`src/rtl/enemy_hp_drain_pkg.sv`:
```
// Shared battle types and defaults, also used by the HP-bar renderer.
package enemy_hp_drain_pkg;

  typedef enum logic [1:0] {
    ST_IDLE,
    ST_DRAIN,
    ST_REPORT,
    ST_DEAD
  } state_t;

  typedef logic [7:0] hp_t;
  typedef logic [7:0] dmg_t;

  localparam int HP_MAX_DEF    = 100;
  localparam int DRAIN_DIV_DEF = 4;

endpackage

```
`src/rtl/enemy_hp_drain_ticker.sv`:
```
// Drain pacing counter: fire every DIV enabled cycles.
// Built only when ENEMY_HP_DRAIN_ANIM_EN is defined.
`ifdef ENEMY_HP_DRAIN_ANIM_EN
module drain_ticker #(
  parameter int DIV = 4
) (
  input  logic clk,
  input  logic rst_n,
  input  logic en,
  input  logic clr,
  output logic fire
);

  logic [7:0] tick;

  assign fire = en & (tick == 8'(DIV - 1));

  always_ff @(posedge clk or negedge rst_n) begin
    if (!rst_n) begin
      tick <= '0;
    end else if (clr) begin
      tick <= '0;
    end else if (en) begin
      tick <= fire ? 8'd0 : tick + 8'd1;
    end
  end

endmodule
`endif

```
`src/rtl/enemy_hp_drain.sv`:
```
// Applies attack damage to enemy HP; ENEMY_HP_DRAIN_ANIM_EN
// selects the one-point-per-tick drain over the single-step one.
module enemy_hp_drain
  import enemy_hp_drain_pkg::*;
#(
  parameter int HP_MAX    = HP_MAX_DEF,
  parameter int DRAIN_DIV = DRAIN_DIV_DEF
) (
  input  logic       clk,
  input  logic       rst_n,
  input  logic       atk_pass,
  input  logic [7:0] atk_damage,
  input  logic       new_battle,
  output logic [7:0] enemy_hp,
  output logic       drain_busy,
  output logic       miss,
  output logic       turn_done,
  output logic       enemy_dead,
  output logic       hit_overrun
);

  localparam hp_t HP_INIT = hp_t'(HP_MAX);

  state_t state_q, state_d;
  hp_t    hp_q, hp_d;
  dmg_t   pend_q, pend_d;
  logic   pass_q;
  logic   miss_q, miss_d;
  logic   done_q, done_d;
  logic   ovr_q, ovr_d;
  logic   hit;

  assign hit = atk_pass & ~pass_q;

`ifdef ENEMY_HP_DRAIN_ANIM_EN
  logic fire;

  drain_ticker #(
    .DIV (DRAIN_DIV)
  ) u_ticker (
    .clk   (clk),
    .rst_n (rst_n),
    .en    (state_q == ST_DRAIN),
    .clr   ((state_q != ST_DRAIN) | new_battle),
    .fire  (fire)
  );
`else
  localparam int unused_drain_div = DRAIN_DIV;
`endif

  always_comb begin
    state_d = state_q;
    hp_d    = hp_q;
    pend_d  = pend_q;
    ovr_d   = ovr_q;
    miss_d  = 1'b0;
    done_d  = 1'b0;
    if (new_battle) begin
      state_d = ST_IDLE;
      hp_d    = HP_INIT;
      pend_d  = '0;
      ovr_d   = 1'b0;
    end else begin
      done_d = (state_q == ST_REPORT);
      unique case (state_q)
        ST_IDLE: begin
          if (hit && atk_damage != 8'd0) begin
            pend_d  = atk_damage;
            state_d = ST_DRAIN;
          end else if (hit) begin
            miss_d  = 1'b1;
            state_d = ST_REPORT;
          end
        end
        ST_DRAIN: begin
          if (hit) ovr_d = 1'b1;
`ifdef ENEMY_HP_DRAIN_ANIM_EN
          // Stop on whichever runs out first so HP never wraps.
          if (fire) begin
            hp_d   = hp_q - 8'd1;
            pend_d = pend_q - 8'd1;
            if (hp_q == 8'd1 || pend_q == 8'd1)
              state_d = ST_REPORT;
          end
`else
          hp_d    = (hp_q > pend_q) ? hp_q - pend_q : 8'd0;
          pend_d  = '0;
          state_d = ST_REPORT;
`endif
        end
        ST_REPORT: begin
          if (hit) ovr_d = 1'b1;
          state_d = (hp_q == 8'd0) ? ST_DEAD : ST_IDLE;
        end
        ST_DEAD: begin
        end
        default: state_d = ST_IDLE;
      endcase
    end
  end

  always_ff @(posedge clk or negedge rst_n) begin
    if (!rst_n) begin
      state_q <= ST_IDLE;
      hp_q    <= HP_INIT;
      pend_q  <= '0;
      pass_q  <= 1'b1;
      miss_q  <= 1'b0;
      done_q  <= 1'b0;
      ovr_q   <= 1'b0;
    end else begin
      state_q <= state_d;
      hp_q    <= hp_d;
      pend_q  <= pend_d;
      pass_q  <= atk_pass;
      miss_q  <= miss_d;
      done_q  <= done_d;
      ovr_q   <= ovr_d;
    end
  end

  assign enemy_hp    = hp_q;
  assign drain_busy  = (state_q == ST_DRAIN);
  assign enemy_dead  = (state_q == ST_DEAD);
  assign miss        = miss_q;
  assign turn_done   = done_q;
  assign hit_overrun = ovr_q;

endmodule
```
`config.mk`:
```
export PLATFORM = ihp-sg13g2
export DESIGN_NAME = enemy_hp_drain
export DESIGN_NICKNAME = d
export VERILOG_FILES = /design/src/rtl/enemy_hp_drain_pkg.sv /design/src/rtl/enemy_hp_drain_ticker.sv /design/src/rtl/enemy_hp_drain.sv
export SDC_FILE = /design/constraint.sdc
export NUM_CORES = 1
export LEC_CHECK = 0
export ABC_AREA = 0
export ABC_CLOCK_PERIOD_IN_PS = 1400
export BUFFER_PORTS_ARGS = -buffer_cell sg13g2_buf_2
export CAP_MARGIN = 15
export CORE_AREA = 18 18 93 96
export DETAILED_ROUTE_END_ITERATION = 12
export DIE_AREA = 0 0 111 114
export PLACE_DENSITY = 0.75
export SLEW_MARGIN = 20
export SYNTH_ARGS = -nofsm -noshare
export SYNTH_HDL_FRONTEND = slang
export SYNTH_SLANG_ARGS = --single-unit
export TNS_END_PERCENT = 50
```
`constraint.sdc`:
```
create_clock -name clk -period 1.4 [get_ports clk]
set_input_delay 0.14 -clock clk [delete_from_list [all_inputs] [get_ports clk]]
set_output_delay 0.14 -clock clk [all_outputs]
set_load 0.1 [all_outputs]
```
Word level (Yosys, flattened, before mapping)
Index checks and enable logic that the tools add are counted.

Register bits after elaboration: 22. Input port bits: 12. Output and inout bits: 13. Word-level logic and storage cells: 48.

$add $sub $neg: 1. $lt $le $gt $ge: 1. Eq/ne operators: 5. Mux-type cells: 19. Bitwise gates (word level): 2. Reduce and logical (&&, ||, !) cells: 13.

Operator list (count): $mux 8 (5); $pmux 8 s2 (1); $gt 8x8->1 (1); $logic_not 8->1 (1); $mux 1 (8); $mux 2 (4); $reduce_bool 8->1 (1); $sub 8x8->8 (1); $pmux 2 s3 (1); $reduce_and 2->1 (3); $reduce_bool 2->1 (3); $eq 2x2->1 const B (2); $ne 4x4->1 const B (1); $reduce_bool 4->1 (1); $ne 3x3->1 const B (1); $reduce_bool 3->1 (1); $eq 2x1->1 const B (1); $logic_not 2->1 (1); $reduce_or 2->1 (1); $and 1x1->1 (1); $logic_and 1x1->1 (1); $not 1->1 (1).

Depth between registers and ports, before layout
Gate-level depths: netlist of run 1.

Depth in word-level cells: 6. Gate-level depth with buffers: 9. Gate-level depth less buffers: 7.

Least setup slack after synthesis of run 1
OpenSTA, ideal clock, no wires.

Path kind: flip-flop to flip-flop. Start: register hp_q[0] (netlist: enemy_hp[0]). End: register hp_q[2] (netlist: enemy_hp[2]). Library setup time: 141 ps. Arrival: 1613 ps. Required time: 1259 ps. Path slack: -354 ps. Cell stages (with the launch flop): 9. Buffers on the path: 1. Period minus slack after synthesis: 1754 ps. Path through: dfrbpq_1 > nand2b_2 > a221oi_1 > a21oi_1 > a221oi_1 > or2_1 > buf_8 > o21ai_1 > a221oi_1.

Longest elaborated chain between the ends: 4. Elaborated cells between the ends (all ways): 5. Those cells by class: 1 x add/sub; 1 x order compare; 3 x mux.

Ends and longest elaborated chain: from (decl) (RTL line enemy_hp_drain.sv:25) `hp_t hp_q, hp_d;`; from (signal assigned) (RTL line enemy_hp_drain.sv:113) `hp_q <= hp_d;`; $sub 8x8->8 / $gt 8x8->1 (equally long branches) (RTL line enemy_hp_drain.sv:86) `hp_d = (hp_q > pend_q) ? hp_q - pend_q : 8'd0;`; $mux 8 (*) (RTL line enemy_hp_drain.sv:86); $mux 8 (*) (RTL line enemy_hp_drain.sv:65) `unique case (state_q)`; $mux 8 (*) (RTL line enemy_hp_drain.sv:58) `if (new_battle) begin`.

Mark *: on every way between the ends. The rest lies on a longest branch, timed or not. The select of a mux whose other input is x is not followed. A chain may end at the register's enable or synchronous reset.

Final worst setup path of run 1
Start: register hp_q[0] (netlist: enemy_hp[0]). End: register hp_q[0] (netlist: enemy_hp[0]).

Same word-level chain as after synthesis.

==> results.md, run 1 <==
* Status: completed
* Chip height at 114 µm
* Switch share at 0.205
* Worst-Margin Slew at 0.240 ns
* Critical Path RT at 1.47 ns
* Post-Route WL at 5430 µm
* Clock Sinks at 22
* Synth Instances at 186
* # Taps at 0
* PwrDens at 431 mW/mm²
* I/O Buffers at 24
* Post-DRT Antenna Nets at 0
* Area after DPL at about 0.0030 mm²
* Fin. Hold Viols at 0
* Largest net degree at the start of global routing at 9
* WP data arrival at 1.40 ns
* Worst Hold Class: in -> reg
* Syn Area/Cell at 14.4 µm²
* Register Area at 0.00109 mm²
* Synth area leader: dfrbpq_1
* First-pass GRT wire length at 9130 µm
* Post-synthesis xor/xnor area fraction at 0.0651
* Comb pwr share at 0.131
* Multiplexer share of the synthesized area at 0.0136
* Largest driver fanout on the critical path at 5
* Ports at 25
* CTS Buf Count at 5
* Worst-path clk slew at roughly 0.05 ns
* Synth warn at 1
* Slew Limit Headroom at 0.904
* Die area at 0.0127 mm²
* Metal4 wire len at ~210 µm
* Clock Latency Late Sink at 0.19 ns
* Time the worst path needs with I/O delays and setup at 1.33 ns
* # diodes at 0
* Slew Limit Fails at 0
* Top post-synthesis cells by area: dfrbpq_1 40%, o21ai_1 5.1%, a221oi_1 4.9%
* RSZ-0062 raised after global routing: true
* Syn_nets at 198
* CTS H-Tree Depth at 2
* Synth cell types at 28
* Multi-input gate area at 0.00145 mm²
* Detailed Route Iter0 Violations at 106
* Antenna violations before repair at 0
* Die outline width at roughly 110 µm
* Max clock buf depth at 2
* Initial Util at 0.475
* Most frequent cells in the layout: 27 x buf_2, 21 x inv_1, 19 x buf_1, 15 x o21ai_1, 14 x dfrbpq_1
* Placer Congestion at slightly above 0.5
* Layout area overhead at 17.5%
* LEAKAGE at 167 nW
* Synth Flop Type: dfrbpq_1
* Number of fill cells at ~330
* Nets at between 200 and 250
* Share of layout cells above drive strength 1 at 0.223
* CP startpoint kind: flip-flop
* DRC errors left at 0
* Hold Slack at 0.0701 ns
* Vias in the first global route at ~1500
* Clock Skew at 0.00864 ns
* Metal3 Wirelength at 2300 µm
* Fin crit share at 0.948
* P_sw at 278 µW
* CP Capture Type: flip-flop
* Sequential share of the synthesized area at 0.403
* Mapped Area at between 0.002 and 0.003 mm²
* Largest family of logic cells by synthesized area: simple AND/OR/NAND/NOR gates
* Clock power frac at 0.208
* Simple-gate portion of the synthesized area at 0.246
* Vias at 1478
* CTS tree: done
* Max_cap viols at 0
* Share of the synthesized area in the top cell type at 0.403
* Post-synthesis compound-gate area fraction at 0.203
* Seq pwr share at 0.661
* Max-fanout violation count at 0
* Root Driver: buf_4
* Maximum vdd drop at around 4.2 mV
* WL/cell at 23.3 µm
* Worst Setup Path Type: reg -> reg
* DPL Wire Length at 4250 µm
* Drt pass-1 iters at 4
* Post-DR vias/cell at ~6.3
* Core footprint at 0.00562 mm²
* Cell Int Power at ~1.1 mW
* Metal2 WL at 2920 µm
* Design Area, Final at 0.00314 mm²
* Post-synthesis register bit count at 22
* GRT Util Overall at 0.0652
* Commonest non-fill, non-tap cell in the layout: buf_2
* Site row count at 20
* Count of final setup violators at 0
* Maximum clock frequency at 753 MHz
* Final global-route overflow total at 0
-- power by group through the flow --
stage,sequential [mW],clock [mW],combinational (mW)
2_1_floorplan,0.915,0,0.105
3_3_place_gp,0.903,0,0.169
3_5_place_dp,0.904,0,0.171
4_1_cts,0.892,0.290,0.173
5_1_grt,0.896,0.322,0.194
6_report,0.895,0.282,0.177
-- metrics by stage --
step                 util  TNS [ns]  std cells  worst slack [ns]  power, mW
floorplan               -    -0.469        186            -0.150       1.02
global placement    0.530         0        221            0.0772       1.07
detailed placement  0.530         0        221            0.0159       1.08
CTS                 0.549         0        228            0.0220       1.36
global route        0.559   -0.0255        233           -0.0115       1.41
finish              0.559         0        233            0.0725       1.35
-- kinds of logic (layout without fill, tap and decap cells) --
group / Yosys count / count (layout)
and+or+nand+nor: 70 / 70
AOI/OAI and AO/OA: 51 / 51
buffers and inverters: 29 / 76
DFF: 22 / 22
xor gates and xnor gates: 12 / 12
muxes: 2 / 2
-- flip-flops by register name, summed over array words and instances (netlist names) --
signal       count
pend_q           8
hit_overrun      1
enemy_hp         8
turn_done        1
miss             1
state_q          2
pass_q           1
-- layer usage --
metal   track usage  vias up  part of all wire
Metal4      0.00198        2             0.038
Metal5            0        -            0.0015
Metal2        0.170      661              0.54
Metal3       0.0992       34              0.42
Metal1            -      781                 -
-- what timing repair did --
item | in CTS | in global routing
resized for setup | 2 | 8
pin swaps | 0 | 7
setup endpoints to repair | 2 | 8
setup buffers | 0 | 5
cloned | 0 | 0
hold buffers | 0 | 0
-- final timing paths --
path,startpoint,endpoint,slack [ns],cells after the start
min reg2reg,hit_overrun$_DFFE_PN0P_,hit_overrun$_DFFE_PN0P_,0.31,2
min,atk_pass,pass_q$_DFF_PN1_,0.07,2
max,enemy_hp[0]$_DFFE_PN0P_,enemy_hp[0]$_DFFE_PN0P_,0.07,9
max in group asynchronous,rst_n,enemy_hp[6]$_DFFE_PN1P_,0.92,2
min in group asynchronous,rst_n,enemy_hp[7]$_DFFE_PN0P_,0.17,1
max reg2reg,enemy_hp[0]$_DFFE_PN0P_,enemy_hp[0]$_DFFE_PN0P_,0.07,9
-- worst max-delay path, stage by stage, from the launching register on --
cell	delay, ns
dfrbpq_2	0.21
nand2b_2	0.12
a221oi_1	0.16
a21oi_2	0.10
a221oi_1	0.19
buf_1	0.11
buf_2	0.10
nor3_1	0.05
o21ai_1	0.08
a21oi_1	0.09
-- cells in the mapped netlist, drive strengths merged, types with 5 or more instances --
library cell and count:
xnor2 7, nor2 9, nor4 12, inv 23, dfrbpq 22, o21ai 15, xor2 5, nand2 13
buf 6, or2 5, nor3 8, a221oi 9, a22oi 9, a21oi 14
-- cell type report --
class	instances	share of cell area
Clock buffer	5	0.0231
Clock inverter	2	0.00346
Inverter	23	0.0421
Multi-Input combinational cell	135	0.462
Sequential cell	22	0.348
Timing Repair Buffer	46	0.122
No activity file was read; power rests on OpenSTA's default activity.
==> run 2: changes to the inputs <==
--- a/config.mk
+++ b/config.mk
@@ -5,14 +5,14 @@
 export SDC_FILE = /design/constraint.sdc
 export NUM_CORES = 1
 export LEC_CHECK = 0
-export ABC_AREA = 0
+export ABC_AREA = 1
 export ABC_CLOCK_PERIOD_IN_PS = 1400
 export BUFFER_PORTS_ARGS = -buffer_cell sg13g2_buf_2
 export CAP_MARGIN = 15
-export CORE_AREA = 18 18 93 96
+export CORE_AREA = 18 18 88 91
 export DETAILED_ROUTE_END_ITERATION = 12
-export DIE_AREA = 0 0 111 114
-export PLACE_DENSITY = 0.75
+export DIE_AREA = 0 0 106 109
+export PLACE_DENSITY = 0.76
 export SLEW_MARGIN = 20
 export SYNTH_ARGS = -nofsm -noshare
 export SYNTH_HDL_FRONTEND = slang
==> run 2 against run 1 <==
Worst setup slack gained 0.069 ns. Core utilization shrank 2.5 points. Critical path type unchanged. Maximum frequency grew 5.5%. Non-clock buffer count shrank 17. Register-to-register slack gained 0.07 ns. Highest routed layer is now Metal4. Clock-buffer cell count is the same. Area after synthesis shrank 13%. Final cell count shrank 12%. Sequential power grew 0.7%. Combinational power grew 12%. Sequential share of layout area grew 5.9 points.
==> results.md, run 2 <==
* Status: completed
* Worst-path clk slew at 0.04 ns (about the same)
* Worst-Margin Slew at 0.259 ns (+0.0197 ns)
* Layout area overhead at 14.9%
* Core footprint at 0.00500 mm² (-11%)
* CP top delay family: simple AND/OR/NAND/NOR gates
* Drt pass-1 iters at 4 (unchanged)
* Fin. Hold Viols at 0 (unchanged)
* Root Driver: buf_4
* # diodes at 0 (unchanged)
* Max Used Layer: Metal4
* DPL Wire Length at 3490 µm (-18%)
* Vias in the first global route at 1089 (-29%)
* Fin cells at 205 (-12%)
* Share of layout cells above drive strength 1 at 0.254 (+0.0305)
* Most frequent cells in the layout: 33 x inv_1, 32 x nand2_1, 24 x buf_2, 21 x o21ai_1, 19 x dfrbpq_1
* Slew Limit Headroom at 0.897 (-0.00786)
* Maximum vdd drop at 5.47 mV (+31%)
* Metal3 Wirelength at 1810 µm (-21%)
* Number of fill cells at 304 (-7.3%)
* Sequential share of the synthesized area at 0.464 (+0.0614)
* Setup TNS at 0 ns (unchanged)
* Worst Setup Path Type: reg -> reg
* Chip height at 109 µm (-4.4%)
* Detailed Route Iter0 Violations at 92 (-13%)
* Clock Latency Late Sink at 0.19 ns (about the same)
* CTS Buf Count at 5 (unchanged)
* CTS tree: done
* First-pass GRT wire length at 6720 µm (-26%)
* Top post-synthesis cells by area: dfrbpq_1 46%, nand2_1 10%, o21ai_1 8.2%
* Synth area leader: dfrbpq_1
* RSZ-0062 raised after global routing: false
* Vias at 1130 (-24%)
* Multi-input gate area at 0.00107 mm² (-26%)
* LEAKAGE at 155 nW (-7.0%)
* Mapped Area at 0.00232 mm² (-13%)
* Synth Instances at 169 (-9.1%)
* Antenna violations before repair at 0 (unchanged)
* Initial Util at 0.464 (-0.0112)
* Max-fanout violation count at 0 (unchanged)
* Largest net degree at the start of global routing at 9 (unchanged)
* Synth cell types at 20 (-29%)
* Site row count at 19 (-5.0%)
* Largest driver fanout on the critical path at 5 (unchanged)
* Clock Skew at 0.00290 ns (-0.00575 ns)
* Max_cap viols at 0 (unchanged)
* DRC errors left at 0 (unchanged)
* Crit-path max cell delay at 0.21 ns (about the same)
* Count of final setup violators at 0 (unchanged)
* Metal2 WL at 2100 µm (-28%)
* CP most frequent cell: nand2_2
* Share of the synthesized area in the top cell type at 0.464 (+0.0614)
* Worst Hold Class: in -> reg
* Nets at 217 (-11%)
* Cells along the critical path: xor2_1 > nor2b_2 > nor2b_2 > nand2_2 > nand3_1 > nand2_2 > nand2_2 > nand2_2 > nand2_2 > nor2b_2 > nand3_1 > nand2_1
* Placer Congestion at 0.541 (+7.5%)
* Synth Flop Type: dfrbpq_1
* WL/cell at 20.2 µm (-13%)
* CP Capture Type: flip-flop
* Die area at 0.0116 mm² (-8.7%)
* Most common cell in the synthesized netlist: nand2_1
* Die outline width at 106 µm (-4.5%)
* Max clock buf depth at 2 (unchanged)
* Clock Sinks at 22 (unchanged)
* Post-Route WL at 4140 µm (-24%)
* Time the worst path needs with I/O delays and setup at 1.26 ns (-0.0688 ns)
* Hold_buf cts at 0 (unchanged)
* Post-CTS sizing at 0 (-2)
* Maximum clock frequency at 794 MHz (+5.5%)
* Metal4 wire len at 217 µm (+5.3%)
* Syn_nets at 181 (-8.6%)
* I/O Buffers at 24 (unchanged)
* Post-synthesis register bit count at 22 (unchanged)
* Critical Path RT at 1.48 ns (about the same)
* CP startpoint kind: flip-flop
* List of most frequent post-synthesis cells: 32 x nand2_1, 31 x inv_1, 22 x dfrbpq_1
* Synth warn at 1 (unchanged)
* GRT Util Overall at 0.0534 (-0.0118)
* Post-DR vias/cell at 5.51 (-13%)
* Slowest-stage cell, CP: dfrbpq_1
* Fin crit share at 0.899 (-0.0491)
* Inst Count DP at 197 (-11%)
* PwrDens at 515 mW/mm² (+20%)
* Ports at 25 (unchanged)
* Post-DRT Antenna Nets at 0 (unchanged)
* Syn Area/Cell at 13.7 µm² (-4.5%)
* WP data arrival at 1.34 ns (-0.06 ns)
* Slew Limit Fails at 0 (unchanged)
* Worst path buffer plus inverter count at 0 (-2)
* Commonest non-fill, non-tap cell in the layout: inv_1
* Final global-route overflow total at 0 (unchanged)
* # Taps at 0 (unchanged)
* # Post-CTS Setup Buffers at 0 (unchanged)
* Register Area at 0.00108 mm² (-0.83%)
* CTS H-Tree Depth at 2 (unchanged)
run 2: cell count changes after synthesis, sizes merged, moves of 9 or more:
cell and change:
inv +9, a22oi -9, a221oi -9, nand2 +27
run 2: cell families after synthesis:
kind of cell / share of synthesized area
buffers and inverters: 0.0758
and+or+nand+nor: 0.296
xor gates and xnor gates: 0.0500
AOI/OAI and AO/OA: 0.113
DFF: 0.464
run 2: stage by stage:
stage	power (mW)	hold WS [ns]	setup slack [ns]	util	cell area (µm²)
2_1_floorplan	1.05	0.191	0.0539	-	2330
3_3_place_gp	1.11	0.258	0.204	0.515	2580
3_5_place_dp	1.11	0.264	0.146	0.515	2580
4_1_cts	1.38	0.0615	0.134	0.532	2660
5_1_grt	1.43	0.0593	0.0250	0.534	2670
6_report	1.37	0.0641	0.141	0.534	2670
run 2: cell type report:
cell class | instances | share of cell area
Inverter | 32 | 0.0660
Clock inverter | 2 | 0.00408
Multi-Input combinational cell | 115 | 0.401
Clock buffer | 5 | 0.0272
Sequential cell | 22 | 0.406
Timing Repair Buffer | 29 | 0.0952
run 2: final timing paths:
kind,slack (ns),depth (start not counted),end,start
max reg2reg,0.14,12,enemy_hp[7]$_DFFE_PN0P_,enemy_hp[2]$_DFFE_PN1P_
min reg2reg,0.32,1,hit_overrun$_DFFE_PN0P_,hit_overrun$_DFFE_PN0P_
min,0.06,2,pass_q$_DFF_PN1_,atk_pass
max,0.14,12,enemy_hp[7]$_DFFE_PN0P_,enemy_hp[2]$_DFFE_PN1P_
min in group asynchronous,0.15,1,pend_q[6]$_DFFE_PN0P_,rst_n
max in group asynchronous,0.98,2,pend_q[3]$_DFFE_PN0P_,rst_n
run 2: power breakdown:
group | total, mW | internal [mW] | switching (mW)
Combinational | 0.199 | 0.0665 | 0.133
Clock | 0.273 | 0.136 | 0.137
Sequential | 0.901 | 0.887 | 0.0138
Total | 1.37 | 1.09 | 0.284
run 2: metal layers:
layer   GRT usage  vias up
Metal5          0        -
Metal4          0        0
Metal3     0.0874       50
Metal2      0.130      460
Metal1          -      620
==> run 3: changes to the inputs <==
--- a/config.mk
+++ b/config.mk
@@ -8,11 +8,11 @@
 export ABC_AREA = 1
 export ABC_CLOCK_PERIOD_IN_PS = 1400
 export BUFFER_PORTS_ARGS = -buffer_cell sg13g2_buf_2
-export CAP_MARGIN = 15
 export CORE_AREA = 18 18 88 91
 export DETAILED_ROUTE_END_ITERATION = 12
 export DIE_AREA = 0 0 106 109
 export PLACE_DENSITY = 0.76
+export REMOVE_ABC_BUFFERS = 1
 export SLEW_MARGIN = 20
 export SYNTH_ARGS = -nofsm -noshare
 export SYNTH_HDL_FRONTEND = slang
==> run 3 against run 2 <==
Sequential cell count unchanged. Core utilization decreased by 0.33 points. Via count is 2.7% lower. Critical endpoint unchanged. Critical path depth did not move. Register-to-register slack worse by 0.03 ns. Sequential share of layout area about the same. Largest power group unchanged. Clock skew grew 0.0021 ns. Worst setup slack worse by 0.027 ns. Total power about the same. Hold slack worse by 0.0024 ns. Clock power grew 1%.
==> results.md, run 3 (synthesized netlist as in run 2, its figures left out) <==
* Status: completed
* R2R cell count at 12 (unchanged)
* CP startpoint kind: flip-flop
* RR Startpoint: enemy_hp[2]$_DFFE_PN1P_
* Die outline width at 106 µm (unchanged)
* Inst Count DP at 197 (unchanged)
* CTS Buf Count at 5 (unchanged)
* Design Area, Final at 0.00265 mm² (-0.61%)
* PnR worst setup slack at 0.114 ns (-0.0269 ns)
* Critical Path RT at 1.48 ns (about the same)
* Number of fill cells at 299 (-1.6%)
* Maximum clock frequency at 778 MHz (-2.1%)
* Nets at 216 (-0.46%)
* CTS H-Tree Depth at 2 (unchanged)
* PwrDens at 518 mW/mm² (+0.57%)
* Largest net degree at the start of global routing at 9 (unchanged)
* DPL Wire Length at 3320 µm (-5.0%)
* Metal3 Wirelength at 1860 µm (+2.5%)
* Clock Skew at 0.00498 ns (+0.00208 ns)
* WL/cell at 19.6 µm (-2.7%)
* Clock Latency Late Sink at 0.19 ns (about the same)
* Vias at 1100 (-2.7%)
* GRT Util Overall at 0.0527 (-0.000720)
* Power Total at 1.37 mW (about the same)
* Worst Setup Path Type: reg -> reg
* Share of layout cells above drive strength 1 at 0.235 (-0.0184)
* Vias in the first global route at 1119 (+2.8%)
* Die area at 0.0116 mm² (unchanged)
* CTS tree: done
* Pre-CTS setup slack at 0.155 ns (+0.00875 ns)
* Hold_buf cts at 0 (unchanged)
* Worst-Margin Slew at 0.259 ns (-0.000545 ns)
* Worst Hold Class: in -> reg
* Clock Sinks at 22 (unchanged)
* # Taps at 0 (unchanged)
* Post-CTS sizing at 0 (unchanged)
* I/O Buffers at 24 (unchanged)
* WHS Path Cells at 2 (unchanged)
* Site row count at 19 (unchanged)
* RSZ-0062 raised after global routing: false
* Post-DR vias/cell at 5.39 (-2.2%)
* Critical path startpoint: enemy_hp[2]$_DFFE_PN1P_
* # diodes at 0 (unchanged)
* Metal4 wire len at 152 µm (-30%)
* Fin crit share at 0.918 (+0.0192)
* Register Area at 0.00108 mm² (-0.50%)
* Final global-route overflow total at 0 (unchanged)
* LEAKAGE at 157 nW (+0.73%)
* Post-Route WL at 4010 µm (-3.1%)
* Fin util at 0.530 (-0.00327)
* Ports at 25 (unchanged)
* Chip height at 109 µm (unchanged)
* Setup TNS at 0 ns (unchanged)
* Most frequent cells in the layout: 33 x inv_1, 32 x nand2_1, 24 x buf_2, 22 x dfrbpq_1, 21 x o21ai_1
* Max-fanout violation count at 0 (unchanged)
* Fin. Hold Viols at 0 (unchanged)
* Worst-path clk slew at 0.05 ns (about the same)
* Fin cells at 204 (-0.49%)
* Multi-input gate area at 0.00107 mm² (-0.34%)
* Post-DRT Antenna Nets at 0 (unchanged)
* Metal2 WL at 1990 µm (-5.1%)
* Time the worst path needs with I/O delays and setup at 1.29 ns (+0.0269 ns)
* Worst min-delay path startpoint: atk_pass
* Reg2reg setup slack at 0.11 ns (-0.03 ns)
* Reg2reg end: enemy_hp[7]$_DFFE_PN0P_
* DRC errors left at 0 (unchanged)
* Max_cap viols at 0 (unchanged)
* # Post-CTS Setup Buffers at 0 (unchanged)
* Drt pass-1 iters at 4 (unchanged)
* Initial Util at 0.464 (unchanged)
* Hold Slack at 0.0617 ns (-0.00240 ns)
* First-pass GRT wire length at 6540 µm (-2.7%)
* Worst hold endpoint: pass_q$_DFF_PN1_
* Slew Limit Fails at 0 (unchanged)
* Placer Congestion at 0.524 (-3.2%)
* WP data arrival at 1.36 ns (+0.02 ns)
* Layout area overhead at 14.2%
* Core footprint at 0.00500 mm² (unchanged)
* Commonest non-fill, non-tap cell in the layout: inv_1
* Count of final setup violators at 0 (unchanged)
* CP Capture Type: flip-flop
* Max clock buf depth at 2 (unchanged)
* Area after DPL at 0.00257 mm² (-0.35%)
* Largest driver fanout on the critical path at 5 (unchanged)
* Antenna violations before repair at 0 (unchanged)
* Detailed Route Iter0 Violations at 71 (-23%)
* Slew Limit Headroom at 0.897 (about the same)
* Root Driver: buf_4
* Maximum vdd drop at 7.30 mV (+34%)
run 3: changes by cell type in the layout (fill, tap and decap cells not counted), sizes merged:
cell and change:
buf -1
run 3: layout make-up:
class                      count  area share
sequential                    22       0.407
clock buffer                   5      0.0274
clock inverter                 2     0.00411
inverter                      32      0.0664
timing repair buffer          28      0.0931
multi-input combinational    115       0.402
run 3: power breakdown:
part	switching, mW	total (mW)	internal [mW]
combinational	0.131	0.197	0.0656
clock	0.141	0.277	0.136
sequential	0.0129	0.899	0.886
run 3: metal layers:
layer | up-vias | GRT usage | share of wire
Metal5 | - | 0 | 0
Metal4 | 0 | 0.00163 | 0.038
Metal1 | 618 | - | -
Metal2 | 454 | 0.128 | 0.50
Metal3 | 28 | 0.0855 | 0.46
run 3: worst max-delay path by stage:
stage / end / cells after the start
6_report: enemy_hp[7]$_DFFE_PN0P_ / 12
3_5_place_dp: enemy_hp[7]$_DFFE_PN0P_ / 12
2_1_floorplan: pend_q[0]$_DFFE_PN0P_ / 7
3_3_place_gp: enemy_hp[0]$_DFFE_PN0P_ / 12
4_1_cts: enemy_hp[7]$_DFFE_PN0P_ / 12
5_1_grt: enemy_hp[7]$_DFFE_PN0P_ / 12
run 3: critical path, stage by stage, from the launching register on:
cell and delay, ns:
dfrbpq_1 0.20, xor2_1 0.18, nor2b_2 0.15, nor2b_2 0.05, nand2_2 0.04, nand3_1 0.09
nand2_2 0.06, nand2_2 0.05, nand2_2 0.03, nand2_2 0.07, nor2b_2 0.11, nand3_1 0.10
nand2_1 0.04
